File: src/rtl/adc16dv160_output_emulator.sv
// adc16dv160_output_emulator
//   Transmit-side model of an ADC16DV160 LVDS output. Produces one 16-bit
//   sample per ACLK as rise/fall bit pairs for SAME_EDGE ODDR primitives in
//   the pin wrapper. Samples come from an AXI-Stream slave (two samples per
//   beat) or from internal test patterns (ramp, alternating, constant).
//
// Ports
//   ACLK, ARESET      sample clock; asynchronous active-high reset
//   enable            1 = run, 0 = idle (output 0x0000, FIFO flushed)
//   mode              0 stream, 1 ramp, 2 alternating 0xAAAA/0x5555, 3 constant
//   const_value       sample used in mode 3
//   sync_in           rising edge restarts ramp / alternating phase
//   s_axis_*          AXIS slave; tdata[15:0] is sent first, tlast tags the
//                     second sample of the beat
//   dout_rise/fall    ODDR D1/D2: dout_rise[i] = sample[2i], dout_fall[i] = sample[2i+1]
//   frame_out         high while the tlast-tagged sample is on dout
//   underflow_cnt     saturating count of stream-mode cycles with an empty FIFO
module adc16dv160_output_emulator #(
  parameter int FIFO_DEPTH = 8,
  parameter int CNT_W      = 16
) (
  input  logic             ACLK,
  input  logic             ARESET,
  input  logic             enable,
  input  logic [1:0]       mode,
  input  logic [15:0]      const_value,
  input  logic             sync_in,
  input  logic [31:0]      s_axis_tdata,
  input  logic             s_axis_tvalid,
  input  logic             s_axis_tlast,
  output logic             s_axis_tready,
  output logic [7:0]       dout_rise,
  output logic [7:0]       dout_fall,
  output logic             frame_out,
  output logic [CNT_W-1:0] underflow_cnt
);

  localparam int PTR_W = $clog2(FIFO_DEPTH);
  localparam int OCC_W = PTR_W + 1;
  // A beat needs two free entries, so at most DEPTH-2 may be occupied.
  localparam logic [OCC_W-1:0] ROOM_MAX = OCC_W'(FIFO_DEPTH - 2);

  localparam logic [1:0] MODE_STREAM = 2'd0;
  localparam logic [1:0] MODE_RAMP   = 2'd1;
  localparam logic [1:0] MODE_ALT    = 2'd2;

  localparam logic [15:0] ALT_A = 16'hAAAA;
  localparam logic [15:0] ALT_B = 16'h5555;

  logic [15:0]       fifo_data [FIFO_DEPTH];
  logic [FIFO_DEPTH-1:0] fifo_tag;
  logic [PTR_W-1:0]  wr_ptr;
  logic [PTR_W-1:0]  wr_ptr_nx;
  logic [PTR_W-1:0]  rd_ptr;
  logic [OCC_W-1:0]  fifo_cnt;
  logic [OCC_W-1:0]  cnt_next;
  logic              room_ok;

  logic [15:0]       sample_q;
  logic [15:0]       ramp_cnt;
  logic              alt_phase;
  logic              sync_q;

  logic              stream_run;
  logic              flush;
  logic              fifo_empty;
  logic              push;
  logic              pop;
  logic              sync_rise;

  assign stream_run = enable && (mode == MODE_STREAM);
  assign flush      = !stream_run;
  assign fifo_empty = (fifo_cnt == '0);
  // room_ok is registered from occupancy, so tready never depends on this
  // cycle's pop; it is also 0 throughout reset.
  assign s_axis_tready = stream_run && room_ok;
  assign push       = s_axis_tvalid && s_axis_tready;
  assign pop        = stream_run && !fifo_empty;
  assign sync_rise  = sync_in && !sync_q;
  assign wr_ptr_nx  = wr_ptr + PTR_W'(1);

  always_comb begin
    cnt_next = fifo_cnt;
    if (push) cnt_next = cnt_next + OCC_W'(2);
    if (pop)  cnt_next = cnt_next - OCC_W'(1);
    if (flush) cnt_next = '0;
  end

  // Storage needs no reset; emptiness is tracked by fifo_cnt.
  always_ff @(posedge ACLK) begin
    if (push) begin
      fifo_data[wr_ptr]    <= s_axis_tdata[15:0];
      fifo_data[wr_ptr_nx] <= s_axis_tdata[31:16];
      fifo_tag[wr_ptr]     <= 1'b0;
      fifo_tag[wr_ptr_nx]  <= s_axis_tlast;
    end
  end

  always_ff @(posedge ACLK or posedge ARESET) begin
    if (ARESET) begin
      wr_ptr        <= '0;
      rd_ptr        <= '0;
      fifo_cnt      <= '0;
      room_ok       <= 1'b0;
      sample_q      <= '0;
      frame_out     <= 1'b0;
      underflow_cnt <= '0;
      ramp_cnt      <= '0;
      alt_phase     <= 1'b0;
      sync_q        <= 1'b0;
    end else begin
      sync_q   <= sync_in;
      fifo_cnt <= cnt_next;
      room_ok  <= (cnt_next <= ROOM_MAX);

      if (flush) begin
        wr_ptr <= '0;
        rd_ptr <= '0;
      end else begin
        if (push) wr_ptr <= wr_ptr + PTR_W'(2);
        if (pop)  rd_ptr <= rd_ptr + PTR_W'(1);
      end

      frame_out <= 1'b0;
      if (!enable) begin
        sample_q <= '0;
      end else begin
        case (mode)
          MODE_STREAM: begin
            if (!fifo_empty) begin
              sample_q  <= fifo_data[rd_ptr];
              frame_out <= fifo_tag[rd_ptr];
            end else if (underflow_cnt != {CNT_W{1'b1}}) begin
              // Empty FIFO: hold the last sample on the lanes.
              underflow_cnt <= underflow_cnt + CNT_W'(1);
            end
          end
          MODE_RAMP: begin
            if (sync_rise) begin
              sample_q <= '0;
              ramp_cnt <= 16'd1;
            end else begin
              sample_q <= ramp_cnt;
              ramp_cnt <= ramp_cnt + 16'd1;
            end
          end
          MODE_ALT: begin
            if (sync_rise) begin
              sample_q  <= ALT_A;
              alt_phase <= 1'b1;
            end else begin
              sample_q  <= alt_phase ? ALT_B : ALT_A;
              alt_phase <= ~alt_phase;
            end
          end
          default: sample_q <= const_value;
        endcase
      end
    end
  end

  // Even sample bits drive the rising-edge ODDR input, odd bits the falling.
  always_comb begin
    dout_rise = '0;
    dout_fall = '0;
    for (int i = 0; i < 8; i++) begin
      dout_rise[i] = sample_q[2*i];
      dout_fall[i] = sample_q[2*i+1];
    end
  end

endmodule
File: config.mk
export PLATFORM = asap7
export DESIGN_NAME = adc16dv160_output_emulator
export DESIGN_NICKNAME = d
export VERILOG_FILES = /design/src/rtl/adc16dv160_output_emulator.sv
export SDC_FILE = /design/constraint.sdc
export NUM_CORES = 1
export LEC_CHECK = 0
export BUFFER_PORTS_ARGS = -buffer_cell BUFx2_ASAP7_75t_R
export CAP_MARGIN = 0
export CORE_UTILIZATION = 55
export CORNER = TC
export CTS_CLUSTER_DIAMETER = 50
export DETAILED_ROUTE_END_ITERATION = 6
export PLACE_DENSITY = 0.75
export SLEW_MARGIN = 20
export SYNTH_ARGS = -nofsm -noshare
export SYNTH_HDL_FRONTEND = slang
export SYNTH_SLANG_ARGS = --single-unit
File: constraint.sdc
# times in ps, capacitances in fF
create_clock -name ACLK -period 420 [get_ports ACLK]
set_input_delay 21 -clock ACLK [delete_from_list [all_inputs] [get_ports ACLK]]
set_output_delay 21 -clock ACLK [all_outputs]
set_load 10 [all_outputs]
==> impl_metrics.py <==
metrics = {
    "run_status": {
        "status": "finished clean",
    },
    "timing": {
        "setup_viol": 0,
        "skew_ps": 6.96,
        "setup_tns_ps": 0,
        "worst_pin_slew_ps": 273,
        "setup_slack_ps": 39.7,
        "max_slew_margin_pct": 14.6,
        "post-route-period-util_pct": 90.6,
        "hold_viol": 0,
        "clock.fmax_ghz": 2.63,
        "holdWs_ps": 3.24,
        "slew_viol_final": 0,
        "min_period_ps": 380,
        "rsz0062_at_grt": "no",
    },
    "cts": {
        "path_clk_slew_ps": 20,
        "cts.sinks": 197,
        "cts-resized-gates": 0,
        "root_buffer": "BUFx4",
        "postCtsHoldBufs": 176,
        "insertion_delay_ps": 87,
        "htreeDepth": 4,
        "clockBufferDepth": 2,
        "cts_buffers": 17,
        "cts_setup_buffers": 0,
        "tritoncts": "built",
    },
    "finish": {
        "mostFrequentLayoutCell": "BUFx2",
        "nNetsFinal": 1371,
        "diodes": 0,
        "fin_area_sq_um": 164,
        "layout_common_cells": "BUFx2, AO21x1, DFFHQNx1",
        "synthToLayoutAreaGrowth_pct": 20.0,
        "fillers": 1229,
        "drive_above_1_share_pct": 36.9,
        "layout.cells.non_filler": 1444,
        "final_util_pct": 66.7,
    },
    "critical_path": {
        "crit_chain": "BUFx10 -> AND2x2 -> AO21x1 -> AO221x1 -> AO21x1 -> AOI221x1",
        "critPathRequiredTime_ps": 483,
        "worstPathArrival_ps": 443,
        "cp_common_cell": "AO21x1",
        "r2r_cells": 6,
        "critPathMaxStageDelay_ps": 67,
        "endpoint_kind": "flop",
        "start_kind": "flop",
        "cp_max_fo": 111,
        "critical_path_class": "reg -> reg",
        "slowest_stage": "DFFASRHQNx1",
    },
    "synth": {
        "synth_comb_area_leader": "simple AND/OR/NAND/NOR gates",
        "synth_fa_ha_area_share_pct": 0,
        "synth_seq_cells": 197,
        "syn-cell-area_sq_um": 137,
        "synth.yosys.warnings": 1,
        "yosysSeqAreaShare_pct": 45.9,
        "synth-xor-area-share_pct": 2.11,
        "synth_compound_area_share_pct": 21.8,
        "avgSynthCellArea_sq_um": 0.134,
        "synth_simple_gate_area_share_pct": 22.6,
        "syn_inst": 1018,
        "synth_cell_type_count": 31,
    },
    "pwr": {
        "p_sw_share_pct": 30.0,
        "comb_power_share_pct": 21.1,
        "sequentialPowerShare_pct": 47.4,
        "switchingPower_uw": 405,
        "p_leak_nw": 143,
        "p_int_uw": 942,
        "ir_worst_vdd_uv": 4320,
        "p_total_mw": 1.35,
        "power_density_nw_per_um2": 8200,
        "power_frac_clock_pct": 31.6,
    },
    "grt": {
        "grt_pass1_wl_um": 4280,
        "grtUsageTotal_pct": 10.2,
        "grt_overflow": 0,
        "grt_max_degree": 112,
        "grt_pass1_vias": 8931,
    },
    "floorplan": {
        "die_area_sq_um": 316,
        "row_count": 58,
        "die_w_um": 17.8,
        "die_h_um": 17.8,
        "core_sq_um": 246,
        "io_pins": 90,
        "initial_core_util_pct": 55.6,
    },
    "placed_design": {
        "dpl.cell_count": 1233,
        "dpl_cell_area_sq_um": 146,
        "place_ws_ps": 73.3,
        "dp_hpwl_um": 1720,
        "port_buffers": 89,
        "gp_congestion": 0.543,
    },
    "detailed_routing": {
        "routed_wl_um": 2640,
        "vias_per_cell": 6.82,
        "ant_nets": 0,
        "drc": 0,
        "drt-initial-drc-count": 255,
        "vias": 9842,
        "dr.pass1.iters": 4,
        "wl_per_cell_um": 1.83,
    },
    "flow_run": {
        "max_cap_violations": 0,
    },
    "min_path": {
        "worstHoldPathType": "in -> async",
    },
}
[cell families (layout without fill, tap and decap cells)]
group | Yosys count | after routing
flops | 197 | 197
compound gates | 283 | 283
xor+xnor | 18 | 18
buf+inv | 173 | 423
other cells | 1 | 61
simple gates | 346 | 346
[metal layers]
metal	GRT usage [%]	up-vias	wire, um
M7	0	-	0
M6	0	0	0
M3	19.9	550	1270
M1	-	3946	-
M4	2.51	54	267
M5	1.94	0	46
M2	25.6	5292	1060
[state kept, by name (all words and copies together), names as in the netlist, 2 cells and up]
name	flops
ramp_cnt	16
fifo_data	128
rd_ptr	3
fifo_tag	8
wr_ptr	2
fifo_cnt	4
underflow_cnt	16
sample_q	16
[final cells by class]
cell class | count | area [sq um] | share of cell area (%)
Tap cell | 116 | 3.38 | 2.06
Timing Repair Buffer | 283 | 21.5 | 13.1
Sequential cell | 197 | 62.8 | 38.2
Multi-Input combinational cell | 647 | 63.6 | 38.7
Tie cell | 61 | 2.67 | 1.62
Clock buffer | 21 | 4.02 | 2.45
Clock inverter | 11 | 1.50 | 0.915
Inverter | 108 | 4.74 | 2.89
[final timing paths]
| check | slack (ps) | end | from |
|---|---|---|---|
| hold / removal | 3 | sample_q[4] | ARESET |
| max in group asynchronous | 331 | ramp_cnt[9] | ARESET |
| setup reg to reg | 40 | sample_q[8] | rd_ptr[0] |
| min in group ACLK | 4 | sample_q[8] | const_value[8] |
| hold reg to reg | 56 | fifo_tag[6] | fifo_tag[6] |
| setup / recovery | 40 | sample_q[8] | rd_ptr[0] |
[worst max-delay path, delay by kind of cell (launching register included)]
family / cells / cell delay (ps)
buffers and inverters: 1 / 40
AND/OR/NAND/NOR: 1 / 67
AO/OA/AOI/OAI: 4 / 101
flip-flops: 1 / 67
[power by group through the flow]
stage / logic [mW] / clock network [mW] / registers [mW]
floorplan: 0.203 / 0 / 0.648
detailed placement: 0.244 / 0 / 0.655
finish: 0.284 / 0.425 / 0.638
global route: 0.297 / 0.443 / 0.641
global placement: 0.241 / 0 / 0.655
CTS: 0.282 / 0.428 / 0.638
[synthesized netlist by cell type]
master	instances	area share, %
INVx1	108	3.5
AOI221x1	8	1.2
OR4x1	12	0.89
AO221x1	24	2.6
AO21x1	143	9.1
OR2x2	4	0.26
AOI211x1	1	0.13
BUFx6f	3	0.32
OR3x2	1	0.075
BUFx4f	1	0.085
OA211x2	53	4.5
NAND3x1	2	0.23
OAI21x1	16	1.4
NOR2x1	98	6.3
AND4x1	4	0.30
BUFx2	46	2.5
AND3x1	30	1.9
TIEHIx1	1	0.032
BUFx3	12	0.77
OR5x1	5	0.43
OR3x1	40	2.6
DFFHQNx1	136	29
XNOR2x2	13	1.5
XOR2x2	5	0.59
NAND2x1	86	5.5
DFFASRHQNx1	61	17
AND2x2	63	4.0
BUFx12f	3	0.58
AOI21x1	3	0.26
NOR3x1	1	0.12
OA21x2	35	2.6
Note: power is estimated with default switching activity, not from simulation.
